$ cat src/rtl/layer_sched.sv
// layer_sched: walks a frame across LAYERS layer controllers in index order.
// Each enabled layer gets a one-cycle start pulse, must acknowledge by raising
// busy within ACK_TMO cycles, and is then waited on until it finishes.
// After the last layer a programmable reset gap runs before frame_done.
// A start request arriving mid-frame is remembered (one deep) and replayed
// immediately after the current frame.
module layer_sched #(
  parameter int LAYERS  = 8,
  parameter int ACK_TMO = 15
) (
  input  logic                        clk_i,
  input  logic                        rst_i,
  input  logic                        start_i,
  input  logic [LAYERS-1:0]           layer_en_i,
  input  logic [LAYERS-1:0]           layer_busy_i,
  input  logic [15:0]                 gap_cnt_i,
  output logic [LAYERS-1:0]           layer_start_o,
  output logic [$clog2(LAYERS)-1:0]   layer_sel_o,
  output logic                        busy_o,
  output logic                        frame_done_o,
  output logic                        ack_err_o
);

  localparam int SW    = $clog2(LAYERS);
  localparam int ACK_W = $clog2(ACK_TMO + 1);
  localparam logic [SW-1:0]    LAST_SEL = SW'(LAYERS - 1);
  localparam logic [ACK_W-1:0] ACK_LAST = ACK_W'(ACK_TMO - 1);

  typedef enum logic [2:0] {
    ST_IDLE  = 3'd0,
    ST_EVAL  = 3'd1,
    ST_START = 3'd2,
    ST_ACK   = 3'd3,
    ST_RUN   = 3'd4,
    ST_GAP   = 3'd5,
    ST_DONE  = 3'd6
  } state_t;

  state_t            r_state;
  state_t            w_state_next;
  logic [SW-1:0]     r_sel;
  logic [SW-1:0]     w_sel_next;
  logic              r_pending;
  logic              w_pending_next;
  logic [ACK_W-1:0]  r_ack_cnt;
  logic [ACK_W-1:0]  w_ack_cnt_next;
  logic [15:0]       r_gap_cnt;
  logic [15:0]       w_gap_cnt_next;
  logic              r_ack_err;
  logic              w_ack_err_next;
  logic              w_advance;
  logic [LAYERS-1:0] w_start_next;
  logic [LAYERS-1:0] r_layer_start;
  logic              r_busy;
  logic              r_frame_done;

  // Next-state, counter and flag logic for the sequencer.
  always_comb begin
    w_state_next   = r_state;
    w_sel_next     = r_sel;
    w_pending_next = r_pending;
    w_ack_cnt_next = r_ack_cnt;
    w_gap_cnt_next = r_gap_cnt;
    w_ack_err_next = r_ack_err;
    w_advance      = 1'b0;

    // A start seen mid-frame is queued; DONE consumes start_i directly.
    if (start_i && (r_state != ST_IDLE) && (r_state != ST_DONE)) begin
      w_pending_next = 1'b1;
    end

    case (r_state)
      ST_IDLE: begin
        if (start_i) begin
          w_sel_next   = '0;
          w_state_next = ST_EVAL;
        end
      end
      ST_EVAL: begin
        if (layer_en_i[r_sel]) begin
          w_state_next = ST_START;
        end else begin
          w_advance = 1'b1;
        end
      end
      ST_START: begin
        w_ack_cnt_next = '0;
        w_state_next   = ST_ACK;
      end
      ST_ACK: begin
        if (layer_busy_i[r_sel]) begin
          w_state_next = ST_RUN;
        end else if (r_ack_cnt == ACK_LAST) begin
          // This cycle is the ACK_TMO-th without an acknowledge: give up on it.
          w_ack_err_next = 1'b1;
          w_advance      = 1'b1;
        end else begin
          w_ack_cnt_next = r_ack_cnt + 1'b1;
        end
      end
      ST_RUN: begin
        if (!layer_busy_i[r_sel]) begin
          w_advance = 1'b1;
        end
      end
      ST_GAP: begin
        // Exit on 0 or 1 so a programmed gap of 0 still costs one cycle.
        if (r_gap_cnt <= 16'd1) begin
          w_state_next = ST_DONE;
        end else begin
          w_gap_cnt_next = r_gap_cnt - 16'd1;
        end
      end
      ST_DONE: begin
        if (r_pending || start_i) begin
          w_pending_next = 1'b0;
          w_sel_next     = '0;
          w_state_next   = ST_EVAL;
        end else begin
          w_state_next = ST_IDLE;
        end
      end
      default: begin
        w_state_next = ST_IDLE;
      end
    endcase

    if (w_advance) begin
      if (r_sel == LAST_SEL) begin
        w_gap_cnt_next = gap_cnt_i;
        w_state_next   = ST_GAP;
      end else begin
        w_sel_next   = r_sel + 1'b1;
        w_state_next = ST_EVAL;
      end
    end
  end

  // One-hot start decode from the next state so the pulse lines up with START.
  genvar gi;
  generate
    for (gi = 0; gi < LAYERS; gi++) begin : g_start
      assign w_start_next[gi] = (w_state_next == ST_START) && (w_sel_next == SW'(gi));
    end
  endgenerate

  // State register.
  always_ff @(posedge clk_i) begin
    if (rst_i) begin
      r_state <= ST_IDLE;
    end else begin
      r_state <= w_state_next;
    end
  end

  // Datapath registers and registered outputs.
  always_ff @(posedge clk_i) begin
    if (rst_i) begin
      r_sel         <= '0;
      r_pending     <= 1'b0;
      r_ack_cnt     <= '0;
      r_gap_cnt     <= '0;
      r_ack_err     <= 1'b0;
      r_layer_start <= '0;
      r_busy        <= 1'b0;
      r_frame_done  <= 1'b0;
    end else begin
      r_sel         <= w_sel_next;
      r_pending     <= w_pending_next;
      r_ack_cnt     <= w_ack_cnt_next;
      r_gap_cnt     <= w_gap_cnt_next;
      r_ack_err     <= w_ack_err_next;
      r_layer_start <= w_start_next;
      r_busy        <= (w_state_next != ST_IDLE);
      r_frame_done  <= (w_state_next == ST_DONE);
    end
  end

  assign layer_start_o = r_layer_start;
  assign layer_sel_o   = r_sel;
  assign busy_o        = r_busy;
  assign frame_done_o  = r_frame_done;
  assign ack_err_o     = r_ack_err;

endmodule

$ cat config.mk
export PLATFORM = asap7
export DESIGN_NAME = layer_sched
export DESIGN_NICKNAME = d
export VERILOG_FILES = /design/src/rtl/layer_sched.sv
export SDC_FILE = /design/constraint.sdc
export NUM_CORES = 1
export LEC_CHECK = 0
export ABC_CLOCK_PERIOD_IN_PS = 440
export BUFFER_PORTS_ARGS = -buffer_cell BUFx2_ASAP7_75t_R
export CORE_MARGIN = 3
export CORE_UTILIZATION = 25
export CORNER = BC
export DETAILED_ROUTE_END_ITERATION = 16
export GPL_TIMING_DRIVEN = 0
export HOLD_SLACK_MARGIN = 8.0
export PLACE_DENSITY_LB_ADDON = 0.12
export RECOVER_POWER = 50
export SLEW_MARGIN = 0
export SYNTH_ARGS = -nofsm -noshare
export SYNTH_HDL_FRONTEND = slang
export SYNTH_SLANG_ARGS = --single-unit
$ cat constraint.sdc
# times in ps, capacitances in fF
create_clock -name clk_i -period 440 [get_ports clk_i]
set_input_delay 66 -clock clk_i [delete_from_list [all_inputs] [get_ports clk_i]]
set_output_delay 66 -clock clk_i [all_outputs]
set_load 1 [all_outputs]
==> report_table.html, run 1 <==
<table>
<tr><th>Metric</th><th>Value</th></tr>
<tr><th colspan="2">Drt</th></tr>
<tr><td>Routed length on M4</td><td>approximately 67 um</td></tr>
<tr><td>Remaining design rule violation count</td><td>0</td></tr>
<tr><td>Total wire length</td><td>864 um</td></tr>
<tr><td>M2 WL</td><td>roughly 340 um</td></tr>
<tr><td>Via count of the routed design</td><td>between 2000 and 3000</td></tr>
<tr><td>Number of violations reported at the end of detailed-routing iteration 0</td><td>34</td></tr>
<tr><td>Post-DRT Antenna Nets</td><td>0</td></tr>
<tr><td>Total length of routed M3 wires</td><td>around 400 um</td></tr>
<tr><td>First-pass iteration count of the detailed router</td><td>3</td></tr>
<tr><td>Per-cell routed wire length</td><td>about 2.1 um</td></tr>
<tr><td>Vias per Instance</td><td>6.19</td></tr>
<tr><th colspan="2">Clock tree</th></tr>
<tr><td>Resize count post-CTS</td><td>0</td></tr>
<tr><td>Count of H-tree levels built during CTS</td><td>2</td></tr>
<tr><td>CTS tree</td><td>done</td></tr>
<tr><td>Sink count of the clock tree</td><td>38</td></tr>
<tr><td>Number of hold buffers added after cts</td><td>0</td></tr>
<tr><td># Post-CTS Setup Buffers</td><td>0</td></tr>
<tr><td>Root buffer cell</td><td>BUFx4_ASAP7_75t_R</td></tr>
<tr><td>Clock latency of the later-clocked register in the worst-skew pair</td><td>43 ps</td></tr>
<tr><td>Number of buffers created by CTS</td><td>5</td></tr>
<tr><td>Clock Tree Buf Depth</td><td>2</td></tr>
<tr><td>Clock slew at reported path FFs</td><td>~18 ps</td></tr>
<tr><th colspan="2">Floorplan</th></tr>
<tr><td>Standard-cell rows</td><td>42</td></tr>
<tr><td>Width of the chip</td><td>17.6 um</td></tr>
<tr><td>I/O Pins</td><td>49</td></tr>
<tr><td>Core outline area</td><td>131 um2</td></tr>
<tr><td>Overall die height</td><td>around 18 um</td></tr>
<tr><td>Initial core utilization</td><td>0.257</td></tr>
<tr><td>Die area</td><td>a little over 300 um2</td></tr>
<tr><th colspan="2">Synth</th></tr>
<tr><td>Share of synthesized area occupied by flip-flops and latches</td><td>0.329</td></tr>
<tr><td>Count of warnings emitted by yosys</td><td>1</td></tr>
<tr><td>Seq cells post-synth</td><td>38</td></tr>
<tr><td>Number of nets in the synthesized netlist</td><td>a little over 300</td></tr>
<tr><td>Distinct cells, synth</td><td>36</td></tr>
<tr><td>Synthesized netlist cell count</td><td>around 270</td></tr>
<tr><td>Post-synth design cell area</td><td>33.7 um2</td></tr>
<tr><td>Synthesized area divided by synthesized cell count</td><td>0.126 um2</td></tr>
<tr><th colspan="2">Timing</th></tr>
<tr><td>Crit path setup slack, layout</td><td>175 ps</td></tr>
<tr><td>RSZ-0062 raised after global routing</td><td>false</td></tr>
<tr><td>Final hold violation count</td><td>0</td></tr>
<tr><td>Worst clock skew on the final layout</td><td>2.92 ps</td></tr>
<tr><td>Crit path time final</td><td>between 200 and 300 ps</td></tr>
<tr><td>Max_slew headroom</td><td>0.823</td></tr>
<tr><td>Actual transition at the worst max-transition pin</td><td>between 50 and 60 ps</td></tr>
<tr><td>Highest Clock Rate</td><td>around 3800 MHz</td></tr>
<tr><td>Setup violators final</td><td>0</td></tr>
<tr><td>Slew Limit Fails</td><td>0</td></tr>
<tr><td>Setup total negative slack</td><td>0 ps</td></tr>
<tr><td>Portion of the clock cycle consumed by the worst path in the final layout</td><td>0.603</td></tr>
<tr><th colspan="2">Setup path</th></tr>
<tr><td>Maximum fanout count along the critical path</td><td>10</td></tr>
<tr><td>Arrival time reported for the critical path endpoint</td><td>296 ps</td></tr>
<tr><td>Kind of end point of the critical path</td><td>flip-flop</td></tr>
<tr><td>Setup crit start kind</td><td>flip-flop</td></tr>
<tr><td>Required arrival time at the worst endpoint</td><td>470 ps</td></tr>
<tr><td>Crit Path Class</td><td>reg -&gt; reg</td></tr>
<tr><th colspan="2">Place</th></tr>
<tr><td>Worst setup slack before clock tree synthesis</td><td>between 150 and 200 ps</td></tr>
<tr><td>Post-DP HPWL</td><td>684 um</td></tr>
<tr><td>Weighted congestion at the end of routability-driven global placement</td><td>around 0.51</td></tr>
<tr><td>Port Buf Inserts</td><td>47</td></tr>
<tr><th colspan="2">Layout</th></tr>
<tr><td>Proportion of layout cells with a drive suffix above 1</td><td>0.402</td></tr>
<tr><td>Synthesis-to-finish area growth</td><td>20.1%</td></tr>
<tr><td>Layout net count</td><td>356</td></tr>
<tr><td>Count of inserted antenna diode cells</td><td>0</td></tr>
<tr><th colspan="2">GRT</th></tr>
<tr><td>Largest net degree at the start of global routing</td><td>12</td></tr>
<tr><td>GR Util M2</td><td>0.0693</td></tr>
<tr><td>Global-route wire length before repair</td><td>roughly 1300 um</td></tr>
<tr><td>M4 usage in global routing</td><td>0.0153</td></tr>
<tr><td>All-Layer GR Usage</td><td>0.0338</td></tr>
<tr><td>Number of global-route vias before repair</td><td>~2400</td></tr>
<tr><td>Busiest layer in global routing</td><td>M2</td></tr>
<tr><td>Routing usage on M3</td><td>0.0649</td></tr>
<tr><td>Sum of overflow across all layers after global routing</td><td>0</td></tr>
<tr><th colspan="2">Outcome</th></tr>
<tr><td>Outcome</td><td>finished clean</td></tr>
<tr><th colspan="2">Min path</th></tr>
<tr><td>Class of the most critical hold timing path</td><td>in -&gt; reg</td></tr>
<tr><th colspan="2">Power</th></tr>
<tr><td>Leakage power</td><td>27.3 nW</td></tr>
<tr><td>Maximum vdd ir drop</td><td>about 0.0017 V</td></tr>
<tr><td>Cell area power density</td><td>between 9000 and 10000 nW/um2</td></tr>
<tr><th colspan="2">Run</th></tr>
<tr><td>Total of max-cap violations</td><td>0</td></tr>
</table>
[cells in the mapped netlist]
library cell | number | area share
AO221x1_ASAP7_75t_R | 3 | 0.013
AND3x2_ASAP7_75t_R | 1 | 0.0030
NAND2x1_ASAP7_75t_R | 15 | 0.039
OA21x2_ASAP7_75t_R | 14 | 0.042
OR2x2_ASAP7_75t_R | 5 | 0.013
AOI22x1_ASAP7_75t_R | 4 | 0.017
OAI22x1_ASAP7_75t_R | 3 | 0.013
AO21x1_ASAP7_75t_R | 13 | 0.034
BUFx2_ASAP7_75t_R | 8 | 0.017
DFFHQNx1_ASAP7_75t_R | 38 | 0.33
OR4x1_ASAP7_75t_R | 3 | 0.0091
INVx4_ASAP7_75t_R | 2 | 0.0052
NOR2x1_ASAP7_75t_R | 10 | 0.026
OA31x2_ASAP7_75t_R | 1 | 0.0065
AND4x2_ASAP7_75t_R | 1 | 0.0035
AOI221x1_ASAP7_75t_R | 1 | 0.0061
BUFx6f_ASAP7_75t_R | 4 | 0.017
AND5x1_ASAP7_75t_R | 2 | 0.0069
AO32x1_ASAP7_75t_R | 2 | 0.0069
AO22x1_ASAP7_75t_R | 1 | 0.0039
OA211x2_ASAP7_75t_R | 11 | 0.038
INVx1_ASAP7_75t_R | 25 | 0.032
XNOR2x2_ASAP7_75t_R | 7 | 0.033
INVx2_ASAP7_75t_R | 1 | 0.0017
AND4x1_ASAP7_75t_R | 12 | 0.036
OR3x1_ASAP7_75t_R | 14 | 0.036
AOI21x1_ASAP7_75t_R | 15 | 0.052
NOR2x2_ASAP7_75t_R | 1 | 0.0043
NOR3x2_ASAP7_75t_R | 1 | 0.0087
AND2x2_ASAP7_75t_R | 14 | 0.036
NAND3x1_ASAP7_75t_R | 1 | 0.0048
XOR2x2_ASAP7_75t_R | 4 | 0.019
AO21x2_ASAP7_75t_R | 1 | 0.0030
OAI21x1_ASAP7_75t_R | 2 | 0.0069
AND2x4_ASAP7_75t_R | 2 | 0.0087
AND3x1_ASAP7_75t_R | 25 | 0.065
[stage by stage]
stage                     hold slack, ps   util  instances  cell area, um2  total power, mW
after global placement              43.9  0.302        398            39.5            0.300
after CTS                           34.4  0.309        405            40.5            0.400
after detailed placement            44.0  0.302        398            39.5            0.300
after global routing                33.8  0.309        405            40.4            0.409
after floorplan                     42.8      -        267            33.7            0.274
final                               35.5  0.309        405            40.4            0.395
[critical path, cell delays in order (launching register included)]
cell and delay (ps):
DFFHQNx1_ASAP7_75t_R 47, INVx1_ASAP7_75t_R 27, OA211x2_ASAP7_75t_R 38, OR3x1_ASAP7_75t_R 30
AND3x1_ASAP7_75t_R 24, OA21x2_ASAP7_75t_R 29, BUFx6f_ASAP7_75t_R 20, OR3x1_ASAP7_75t_R 23
AOI21x1_ASAP7_75t_R 9
[per-layer routing]
layer,share of wire,up-vias
M3,0.46,103
M7,0,-
M2,0.40,1317
M1,-,1049
M4,0.078,36
M6,0,0
M5,0.061,0
[state kept, by name, indices dropped and copies added (netlist names)]
name and cells:
ack_err_o 1, busy_o 1, frame_done_o 1, layer_sel_o 3, layer_start_o 8, r_ack_cnt 4, r_gap_cnt 16, r_pending 1
r_state 3
[path summary, 6_finish.rpt]
check | from | end | slack, ps | cells past startpoint
max | layer_sel_o[2]$_SDFF_PP0_ | r_gap_cnt[15]$_SDFF_PP0_ | 175 | 8
min | gap_cnt_i[12] | r_gap_cnt[12]$_SDFF_PP0_ | 36 | 3
max reg2reg | layer_sel_o[2]$_SDFF_PP0_ | r_gap_cnt[15]$_SDFF_PP0_ | 175 | 8
min reg2reg | r_gap_cnt[15]$_SDFF_PP0_ | r_gap_cnt[15]$_SDFF_PP0_ | 45 | 2
[where the power goes]
part / switching (mW) / internal, mW / leakage, nW / total (mW)
sequential: 0.00428 / 0.144 / 6.25 / 0.149
combinational: 0.0789 / 0.0656 / 20.2 / 0.145
clock: 0.0444 / 0.0578 / 0.837 / 0.102
total: 0.128 / 0.268 / 27.3 / 0.395
[cell usage in the layout (no fill, tap or decap), drive strengths merged, types with 5 or more instances in the layout]
master  netlist  layout
AO21         14      14
AND4         13      13
XNOR2         7       7
OA211        11      11
BUF          12      66
NOR2         11      11
AND2         16      16
NAND2        15      15
DFFHQN       38      38
OA21         14      14
OR3          14      14
INV          28      28
OR2           5       5
AOI21        15      15
AND3         26      26
[cell type report]
cell class / instances / area [um2]
plain buffers: 12 / 1.17
clock buffers: 7 / 0.977
fillers: 655 / 90.6
inverters: 28 / 1.27
multi-input cells: 189 / 20.1
flip-flops and latches: 38 / 11.1
well taps: 84 / 2.45
repair buffers: 47 / 3.43
[kinds of logic after synthesis]
kind of cell	synth area share
DFF	0.329
AOI/OAI and AO/OA	0.243
and+or+nand+nor	0.301
xor gates and xnor gates	0.0524
buffers and inverters	0.0741
(Power assumes the default switching activity.)
==> inputs of run 2 (changes only) <==
ABC_CLOCK_PERIOD_IN_PS = 233   (was 440)
clock period = 233 ps   (was 440 ps; I/O delays follow)
==> run 2 against run 1 <==
Sequential power rose by 89%. First-iteration DRC count rose by 41%. Largest power group is now combinational logic. Register-to-register slack got worse by 170 ps. Die area did not move. Power rose by 92%. Largest cell class unchanged. Global-route usage barely moved. Maximum frequency rose by 14%. Sequential share of layout area fell by 0.94 points. Final area rose by 3.7%.
==> report_table.html, run 2 (same netlist as run 1, synthesis figures left out) <==
<table>
<tr><th>Metric</th><th>Value</th></tr>
<tr><th colspan="2">Outcome</th></tr>
<tr><td>Outcome</td><td>finished clean</td></tr>
<tr><th colspan="2">Clock tree</th></tr>
<tr><td>Count of H-tree levels built during CTS</td><td>2 (unchanged)</td></tr>
<tr><td>Clock latency of the later-clocked register in the worst-skew pair</td><td>43 ps (about the same)</td></tr>
<tr><td>Number of buffers created by CTS</td><td>5 (unchanged)</td></tr>
<tr><td>Root buffer cell</td><td>BUFx4_ASAP7_75t_R</td></tr>
<tr><td>Clock Tree Buf Depth</td><td>2 (unchanged)</td></tr>
<tr><td>Clock slew at reported path FFs</td><td>18 ps (about the same)</td></tr>
<tr><td>CTS tree</td><td>done</td></tr>
<tr><td>Sink count of the clock tree</td><td>38 (unchanged)</td></tr>
<tr><th colspan="2">Run</th></tr>
<tr><td>Total of max-cap violations</td><td>0 (unchanged)</td></tr>
<tr><th colspan="2">Floorplan</th></tr>
<tr><td>Core outline area</td><td>131 um2 (unchanged)</td></tr>
<tr><td>Width of the chip</td><td>17.6 um (unchanged)</td></tr>
<tr><td>Overall die height</td><td>17.6 um (unchanged)</td></tr>
<tr><td>Initial core utilization</td><td>0.257 (unchanged)</td></tr>
<tr><td>Die area</td><td>310 um2 (unchanged)</td></tr>
<tr><td>I/O Pins</td><td>49 (unchanged)</td></tr>
<tr><td>Standard-cell rows</td><td>42 (unchanged)</td></tr>
<tr><th colspan="2">Drt</th></tr>
<tr><td>Total length of routed M3 wires</td><td>407 um (+2.3%)</td></tr>
<tr><td>Routed length on M4</td><td>73 um (+9.0%)</td></tr>
<tr><td>M2 WL</td><td>351 um (+2.0%)</td></tr>
<tr><td>Number of violations reported at the end of detailed-routing iteration 0</td><td>48 (+41%)</td></tr>
<tr><td>First-pass iteration count of the detailed router</td><td>3 (unchanged)</td></tr>
<tr><td>Via count of the routed design</td><td>2598 (+3.7%)</td></tr>
<tr><td>Top routing layer used</td><td>M5</td></tr>
<tr><td>Post-DRT Antenna Nets</td><td>0 (unchanged)</td></tr>
<tr><td>Total wire length</td><td>886 um (+2.5%)</td></tr>
<tr><td>Per-cell routed wire length</td><td>2.11 um (-1.1%)</td></tr>
<tr><td>Vias per Instance</td><td>6.19 (about the same)</td></tr>
<tr><td>Remaining design rule violation count</td><td>0 (unchanged)</td></tr>
<tr><th colspan="2">Setup path</th></tr>
<tr><td>Startpoint of the most critical register-to-register path</td><td>layer_sel_o[0]$_SDFF_PP0_</td></tr>
<tr><td>Last element of the critical path</td><td>r_gap_cnt[6]$_SDFF_PP0_</td></tr>
<tr><td>Required arrival time at the worst endpoint</td><td>274 ps (-196 ps)</td></tr>
<tr><td>Critical Path Source</td><td>layer_sel_o[0]$_SDFF_PP0_</td></tr>
<tr><td>Setup crit start kind</td><td>flip-flop</td></tr>
<tr><td>Reg2Reg Capture Point</td><td>r_gap_cnt[6]$_SDFF_PP0_</td></tr>
<tr><td>Kind of end point of the critical path</td><td>flip-flop</td></tr>
<tr><td>Arrival time reported for the critical path endpoint</td><td>273 ps (-23 ps)</td></tr>
<tr><td>Logic depth of the worst register-to-register path</td><td>9 (+1)</td></tr>
<tr><td>Maximum fanout count along the critical path</td><td>5 (-5)</td></tr>
<tr><td>Slack of the worst reg-to-reg path</td><td>1 ps (-173 ps)</td></tr>
<tr><td>Crit Path Class</td><td>reg -&gt; reg</td></tr>
<tr><th colspan="2">Timing</th></tr>
<tr><td>Worst clock skew on the final layout</td><td>2.83 ps (-0.0930 ps)</td></tr>
<tr><td>Portion of the clock cycle consumed by the worst path in the final layout</td><td>0.994 (+0.391)</td></tr>
<tr><td>Setup violators final</td><td>0 (unchanged)</td></tr>
<tr><td>Actual transition at the worst max-transition pin</td><td>52.5 ps (-4.00 ps)</td></tr>
<tr><td>Crit path time final</td><td>232 ps (-33.5 ps)</td></tr>
<tr><td>Crit path setup slack, layout</td><td>1.39 ps (-173 ps)</td></tr>
<tr><td>Highest Clock Rate</td><td>4320 MHz (+14%)</td></tr>
<tr><td>Slew Limit Fails</td><td>0 (unchanged)</td></tr>
<tr><td>RSZ-0062 raised after global routing</td><td>true</td></tr>
<tr><td>Final hold violation count</td><td>0 (unchanged)</td></tr>
<tr><td>Fin Hold WS</td><td>11.9 ps (-23.7 ps)</td></tr>
<tr><td>Max_slew headroom</td><td>0.836 (+0.0125)</td></tr>
<tr><th colspan="2">Layout</th></tr>
<tr><td>Number of flip-flops in the largest register</td><td>16 (unchanged)</td></tr>
<tr><td>Proportion of layout cells with a drive suffix above 1</td><td>0.443 (+0.0416)</td></tr>
<tr><td>Synthesis-to-finish area growth</td><td>24.6%</td></tr>
<tr><td>Layout net count</td><td>371 (+4.2%)</td></tr>
<tr><td>Post-route insts no fill</td><td>420 (+3.7%)</td></tr>
<tr><td>Finished layout cell area</td><td>41.9 um2 (+3.7%)</td></tr>
<tr><td>Total area of multi-input combinational cells</td><td>20.2 um2 (+0.65%)</td></tr>
<tr><td>Storage cell area</td><td>11.1 um2 (+0.13%)</td></tr>
<tr><td>Count of inserted antenna diode cells</td><td>0 (unchanged)</td></tr>
<tr><td>Commonest cells after routing, fill and taps aside</td><td>61 x BUFx2_ASAP7_75t_R, 37 x DFFHQNx1_ASAP7_75t_R, 25 x INVx1_ASAP7_75t_R, 25 x AND3x1_ASAP7_75t_R</td></tr>
<tr><td>Most common cell after layout, fill and taps aside</td><td>BUFx2_ASAP7_75t_R</td></tr>
<tr><td>Fill count</td><td>661 (+0.92%)</td></tr>
<tr><td>Register with the most flip-flops</td><td>r_gap_cnt</td></tr>
<tr><th colspan="2">Place</th></tr>
<tr><td>Placed cell areas</td><td>39.5 um2 (unchanged)</td></tr>
<tr><td>Post-DP HPWL</td><td>684 um (unchanged)</td></tr>
<tr><td>Weighted congestion at the end of routability-driven global placement</td><td>0.515 (unchanged)</td></tr>
<tr><td>Count of placed standard cells including taps</td><td>398 (unchanged)</td></tr>
<tr><td>Worst setup slack before clock tree synthesis</td><td>-9.06 ps (-194 ps)</td></tr>
<tr><td>Port Buf Inserts</td><td>47 (unchanged)</td></tr>
<tr><th colspan="2">GRT</th></tr>
<tr><td>Sum of overflow across all layers after global routing</td><td>0 (unchanged)</td></tr>
<tr><td>Largest net degree at the start of global routing</td><td>12 (unchanged)</td></tr>
<tr><td>Number of global-route vias before repair</td><td>2455 (+2.5%)</td></tr>
<tr><td>All-Layer GR Usage</td><td>0.0341 (+0.000288)</td></tr>
<tr><td>Global-route wire length before repair</td><td>1300 um (+1.0%)</td></tr>
<tr><th colspan="2">Min path</th></tr>
<tr><td>Instance count along the most critical hold path</td><td>3 (unchanged)</td></tr>
<tr><td>Class of the most critical hold timing path</td><td>in -&gt; reg</td></tr>
<tr><th colspan="2">Power</th></tr>
<tr><td>Maximum vdd ir drop</td><td>0.00333 V (+94%)</td></tr>
<tr><td>Leakage power</td><td>28.9 nW (+5.9%)</td></tr>
<tr><td>Cell area power density</td><td>18100 nW/um2 (+85%)</td></tr>
</table>
run 2: cell types whose count changed in the layout (fill, tap and decap cells not counted), sizes merged:
cell  change
BUF      +15
run 2: repair_timing:
action / 4_1_cts / 5_1_grt
pin swaps: 1 / 10
endpoints found under the hold margin: 4 / 1
endpoints found under the setup margin: 12 / 14
setup buffers: 4 / 4
hold buffers: 4 / 1
resized for setup: 2 / 3
cloned: 0 / 2
run 2: worst min-delay path by stage:
stage | startpoint | end | slack, ps
after floorplan | gap_cnt_i[11] | r_gap_cnt[11]$_SDFF_PP0_ | 38
after global placement | r_gap_cnt[15]$_SDFF_PP0_ | r_gap_cnt[15]$_SDFF_PP0_ | 44
after detailed placement | r_gap_cnt[15]$_SDFF_PP0_ | r_gap_cnt[15]$_SDFF_PP0_ | 44
after CTS | gap_cnt_i[15] | r_gap_cnt[15]$_SDFF_PP0_ | 8
after global routing | gap_cnt_i[6] | r_gap_cnt[6]$_SDFF_PP0_ | 9
final | gap_cnt_i[8] | r_gap_cnt[8]$_SDFF_PP0_ | 12
run 2: cell type report:
cell class | count | area share
plain buffers | 12 | 0.0282
clock buffers | 7 | 0.0233
inverters | 28 | 0.0317
multi-input cells | 189 | 0.482
flip-flops and latches | 38 | 0.265
well taps | 84 | 0.0584
repair buffers | 62 | 0.112
run 2: metrics by stage:
step                utilization  setup TNS [ps]  power, mW
floorplan                     -               0      0.517
global placement          0.302           -87.0      0.567
detailed placement        0.302           -84.5      0.566
CTS                       0.315          -0.364      0.758
global route              0.320           -47.8      0.787
finish                    0.320               0      0.759
run 2: critical path, stage by stage, from the launching register on:
cell and delay (ps):
DFFHQNx1_ASAP7_75t_R 46, BUFx6f_ASAP7_75t_R 18, NAND2x1_ASAP7_75t_R 6, OA211x2_ASAP7_75t_R 24, OR3x2_ASAP7_75t_R 27, AND3x4_ASAP7_75t_R 23
OA21x2_ASAP7_75t_R 24, BUFx6f_ASAP7_75t_R 17, OR3x1_ASAP7_75t_R 18, OA211x2_ASAP7_75t_R 25
run 2: routing by layer:
metal  vias up  global-route usage
M5           0              0.0156
M4          36              0.0156
M2        1357              0.0694
M1        1079                   -
M3         126              0.0658
M7           -                   0
M6           0                   0
run 2: report_power, final:
group          leakage, nW  switching, mW  internal, mW
Sequential            6.30        0.00870         0.272
Clock                0.837         0.0837         0.109
Combinational         21.7          0.152         0.134
Total                 28.9          0.244         0.515
==> inputs of run 3 (changes only) <==
ABC_CLOCK_PERIOD_IN_PS = 277   (was 233)
clock period = 277 ps   (was 233 ps; I/O delays follow)
==> run 3 against run 2 <==
Utilization fell by 1.2 points. Via count shrank 3.5%. Die area stayed put. Register-to-register slack improved by 25 ps. Flip-flop and latch count did not move. Non-clock buffer count shrank 15. Largest cell class unchanged. Setup slack gained 25 ps. Wire length decreased by 2.4%. Maximum frequency fell by 7.6%.
==> report_table.html, run 3 (same netlist as run 1, synthesis figures left out) <==
<table>
<tr><th>Metric</th><th>Value</th></tr>
<tr><th colspan="2">GRT</th></tr>
<tr><td>Number of global-route vias before repair</td><td>2396 (-2.4%)</td></tr>
<tr><td>Global-route wire length before repair</td><td>1290 um (-1.0%)</td></tr>
<tr><td>Largest net degree at the start of global routing</td><td>12 (unchanged)</td></tr>
<tr><td>Sum of overflow across all layers after global routing</td><td>0 (unchanged)</td></tr>
<tr><td>All-Layer GR Usage</td><td>0.0338 (-0.000288)</td></tr>
<tr><th colspan="2">Drt</th></tr>
<tr><td>First-pass iteration count of the detailed router</td><td>3 (unchanged)</td></tr>
<tr><td>Vias per Instance</td><td>6.19 (about the same)</td></tr>
<tr><td>Number of violations reported at the end of detailed-routing iteration 0</td><td>34 (-29%)</td></tr>
<tr><td>Via count of the routed design</td><td>2506 (-3.5%)</td></tr>
<tr><td>Total wire length</td><td>865 um (-2.4%)</td></tr>
<tr><td>Post-DRT Antenna Nets</td><td>0 (unchanged)</td></tr>
<tr><td>Per-cell routed wire length</td><td>2.14 um (+1.2%)</td></tr>
<tr><td>Remaining design rule violation count</td><td>0 (unchanged)</td></tr>
<tr><th colspan="2">Power</th></tr>
<tr><td>Clock power share</td><td>0.260 (+0.006)</td></tr>
<tr><td>Combinational cell fraction of total power</td><td>0.364 (-0.012)</td></tr>
<tr><td>Leakage power</td><td>27.1 nW (-6.1%)</td></tr>
<tr><td>Switching share of power</td><td>0.323 (+0.00203)</td></tr>
<tr><td>Cell area power density</td><td>15500 nW/um2 (-15%)</td></tr>
<tr><td>Internal power</td><td>423 uW (-18%)</td></tr>
<tr><td>Sequential share of power</td><td>0.377 (+0.007)</td></tr>
<tr><td>Net Switching</td><td>202 uW (-17%)</td></tr>
<tr><td>Maximum vdd ir drop</td><td>0.00270 V (-19%)</td></tr>
<tr><th colspan="2">Place</th></tr>
<tr><td>Post-DP HPWL</td><td>684 um (unchanged)</td></tr>
<tr><td>Port Buf Inserts</td><td>47 (unchanged)</td></tr>
<tr><td>Weighted congestion at the end of routability-driven global placement</td><td>0.515 (unchanged)</td></tr>
<tr><th colspan="2">Clock tree</th></tr>
<tr><td>Root buffer cell</td><td>BUFx4_ASAP7_75t_R</td></tr>
<tr><td>CTS tree</td><td>done</td></tr>
<tr><td>Clock Tree Buf Depth</td><td>2 (unchanged)</td></tr>
<tr><td>Number of hold buffers added after cts</td><td>0 (-4)</td></tr>
<tr><td>Resize count post-CTS</td><td>0 (-2)</td></tr>
<tr><td>Number of buffers created by CTS</td><td>5 (unchanged)</td></tr>
<tr><td>Sink count of the clock tree</td><td>38 (unchanged)</td></tr>
<tr><td>Clock slew at reported path FFs</td><td>18 ps (about the same)</td></tr>
<tr><td>Clock latency of the later-clocked register in the worst-skew pair</td><td>43 ps (about the same)</td></tr>
<tr><td>Count of H-tree levels built during CTS</td><td>2 (unchanged)</td></tr>
<tr><td># Post-CTS Setup Buffers</td><td>0 (-4)</td></tr>
<tr><th colspan="2">Timing</th></tr>
<tr><td>Max_slew headroom</td><td>0.819 (-0.0174)</td></tr>
<tr><td>Slew Limit Fails</td><td>0 (unchanged)</td></tr>
<tr><td>Crit path time final</td><td>251 ps (+19.1 ps)</td></tr>
<tr><td>Worst clock skew on the final layout</td><td>2.92 ps (+0.0927 ps)</td></tr>
<tr><td>Final hold violation count</td><td>0 (unchanged)</td></tr>
<tr><td>RSZ-0062 raised after global routing</td><td>false</td></tr>
<tr><td>Setup total negative slack</td><td>0 ps (unchanged)</td></tr>
<tr><td>Setup violators final</td><td>0 (unchanged)</td></tr>
<tr><td>Highest Clock Rate</td><td>3990 MHz (-7.6%)</td></tr>
<tr><td>Fin Hold WS</td><td>11.1 ps (-0.775 ps)</td></tr>
<tr><td>Actual transition at the worst max-transition pin</td><td>58.1 ps (+5.56 ps)</td></tr>
<tr><td>Portion of the clock cycle consumed by the worst path in the final layout</td><td>0.905 (-0.0889)</td></tr>
<tr><th colspan="2">Setup path</th></tr>
<tr><td>Most used cell, CP</td><td>OA21x2_ASAP7_75t_R</td></tr>
<tr><td>Required arrival time at the worst endpoint</td><td>313 ps (+39 ps)</td></tr>
<tr><td>Setup crit start kind</td><td>flip-flop</td></tr>
<tr><td>Arrival time reported for the critical path endpoint</td><td>287 ps (+14 ps)</td></tr>
<tr><td>Kind of end point of the critical path</td><td>flip-flop</td></tr>
<tr><td>Slack of the worst reg-to-reg path</td><td>26 ps (+25 ps)</td></tr>
<tr><td>Maximum fanout count along the critical path</td><td>10 (+5)</td></tr>
<tr><td>Reg2Reg Capture Point</td><td>r_gap_cnt[7]$_SDFF_PP0_</td></tr>
<tr><td>Cells along the critical path</td><td>BUFx2 &gt; INVx1 &gt; AO21x1 &gt; OAI22x1 &gt; OA21x2 &gt; OA21x2 &gt; BUFx6f &gt; AND2x4 &gt; OA21x2</td></tr>
<tr><td>Logic depth of the worst register-to-register path</td><td>9 (unchanged)</td></tr>
<tr><td>Slowest cell on the critical path</td><td>DFFHQNx1_ASAP7_75t_R</td></tr>
<tr><td>Delay of the slowest cell on the worst path</td><td>39 ps (-6 ps)</td></tr>
<tr><td>Crit Path Class</td><td>reg -&gt; reg</td></tr>
<tr><td>Startpoint of the most critical register-to-register path</td><td>layer_sel_o[0]$_SDFF_PP0_</td></tr>
<tr><th colspan="2">Floorplan</th></tr>
<tr><td>Initial core utilization</td><td>0.257 (unchanged)</td></tr>
<tr><td>Standard-cell rows</td><td>42 (unchanged)</td></tr>
<tr><td>Width of the chip</td><td>17.6 um (unchanged)</td></tr>
<tr><td>I/O Pins</td><td>49 (unchanged)</td></tr>
<tr><td>Die area</td><td>310 um2 (unchanged)</td></tr>
<tr><td>Core outline area</td><td>131 um2 (unchanged)</td></tr>
<tr><td>Overall die height</td><td>17.6 um (unchanged)</td></tr>
<tr><th colspan="2">Run</th></tr>
<tr><td>Total of max-cap violations</td><td>0 (unchanged)</td></tr>
<tr><th colspan="2">Min path</th></tr>
<tr><td>Worst min-delay path endpoint</td><td>r_gap_cnt[12]$_SDFF_PP0_</td></tr>
<tr><td>Instance count along the most critical hold path</td><td>3 (unchanged)</td></tr>
<tr><td>Worst hold path startpoint</td><td>gap_cnt_i[12]</td></tr>
<tr><td>Class of the most critical hold timing path</td><td>in -&gt; reg</td></tr>
<tr><th colspan="2">Layout</th></tr>
<tr><td>Synthesis-to-finish area growth</td><td>20.1%</td></tr>
<tr><td>Proportion of layout cells with a drive suffix above 1</td><td>0.405 (-0.0385)</td></tr>
<tr><td>Number of flip-flops in the largest register</td><td>16 (unchanged)</td></tr>
<tr><td>Layout net count</td><td>356 (-4.0%)</td></tr>
<tr><td>Count of inserted antenna diode cells</td><td>0 (unchanged)</td></tr>
<tr><td>Register with the most flip-flops</td><td>r_gap_cnt</td></tr>
<tr><td>Most common cell after layout, fill and taps aside</td><td>BUFx2_ASAP7_75t_R</td></tr>
<tr><td>Commonest cells after routing, fill and taps aside</td><td>56 x BUFx2_ASAP7_75t_R, 38 x DFFHQNx1_ASAP7_75t_R, 26 x INVx1_ASAP7_75t_R, 25 x AND3x1_ASAP7_75t_R</td></tr>
<tr><th colspan="2">Outcome</th></tr>
<tr><td>Outcome</td><td>finished clean</td></tr>
</table>
run 3: cell types whose count changed in the layout (fill, tap and decap cells not counted), sizes merged:
cell  delta
BUF     -15
run 3: area by class of cell:
cell class / count / area (um2)
buffer: 12 / 1.09
inverter: 28 / 1.31
sequential: 38 / 11.1
clock buffer: 7 / 0.977
timing repair buffer: 47 / 3.43
multi-input combinational: 189 / 20.1
tap: 84 / 2.45
fill: 653 / 90.6
run 3: how the worst max path moves through the flow:
stage / startpoint / to / slack [ps]
detailed placement: layer_sel_o[2]$_SDFF_PP0_ / r_gap_cnt[15]$_SDFF_PP0_ / 35
finish: layer_sel_o[0]$_SDFF_PP0_ / r_gap_cnt[7]$_SDFF_PP0_ / 26
floorplan: r_gap_cnt[2]$_SDFF_PP0_ / r_gap_cnt[5]$_SDFF_PP0_ / 56
global placement: layer_sel_o[2]$_SDFF_PP0_ / r_gap_cnt[15]$_SDFF_PP0_ / 35
global route: layer_sel_o[0]$_SDFF_PP0_ / r_gap_cnt[7]$_SDFF_PP0_ / 15
CTS: layer_sel_o[2]$_SDFF_PP0_ / r_gap_cnt[15]$_SDFF_PP0_ / 32
run 3: worst max-delay path: cells and delay by family (launching register included):
kind,cells,cell delay (ps)
buffers and inverters,3,77
and+or+nand+nor,1,16
AOI/OAI and AO/OA,5,105
DFF,1,39
run 3: routing by layer:
layer  part of all wire  routed length, um  vias up  GRT usage
M7                    0                  0        -          0
M5                0.061                 53        0     0.0154
M3                 0.46                398      100     0.0649
M6                    0                  0        0          0
M2                 0.40                346     1321     0.0693
M4                0.076                 66       36     0.0153
M1                    -                  -     1049          -
run 3: metrics by stage:
stage	std cells	utilization	setup WS [ps]	total power [mW]	instance area, um2
after floorplan	267	-	55.6	0.435	33.7
after global placement	398	0.302	34.7	0.477	39.5
after detailed placement	398	0.302	34.9	0.476	39.5
after CTS	405	0.309	32.4	0.635	40.5
after global routing	405	0.308	14.9	0.648	40.4
final	405	0.308	26.3	0.625	40.4
run 3: power groups by stage:
stage                     combinational [mW]  clock [mW]  sequential (mW)
final                                  0.227       0.162            0.235
after global routing                   0.239       0.173            0.236
after CTS                              0.232       0.167            0.236
after detailed placement               0.232           0            0.244
after global placement                 0.233           0            0.244
after floorplan                        0.192           0            0.243
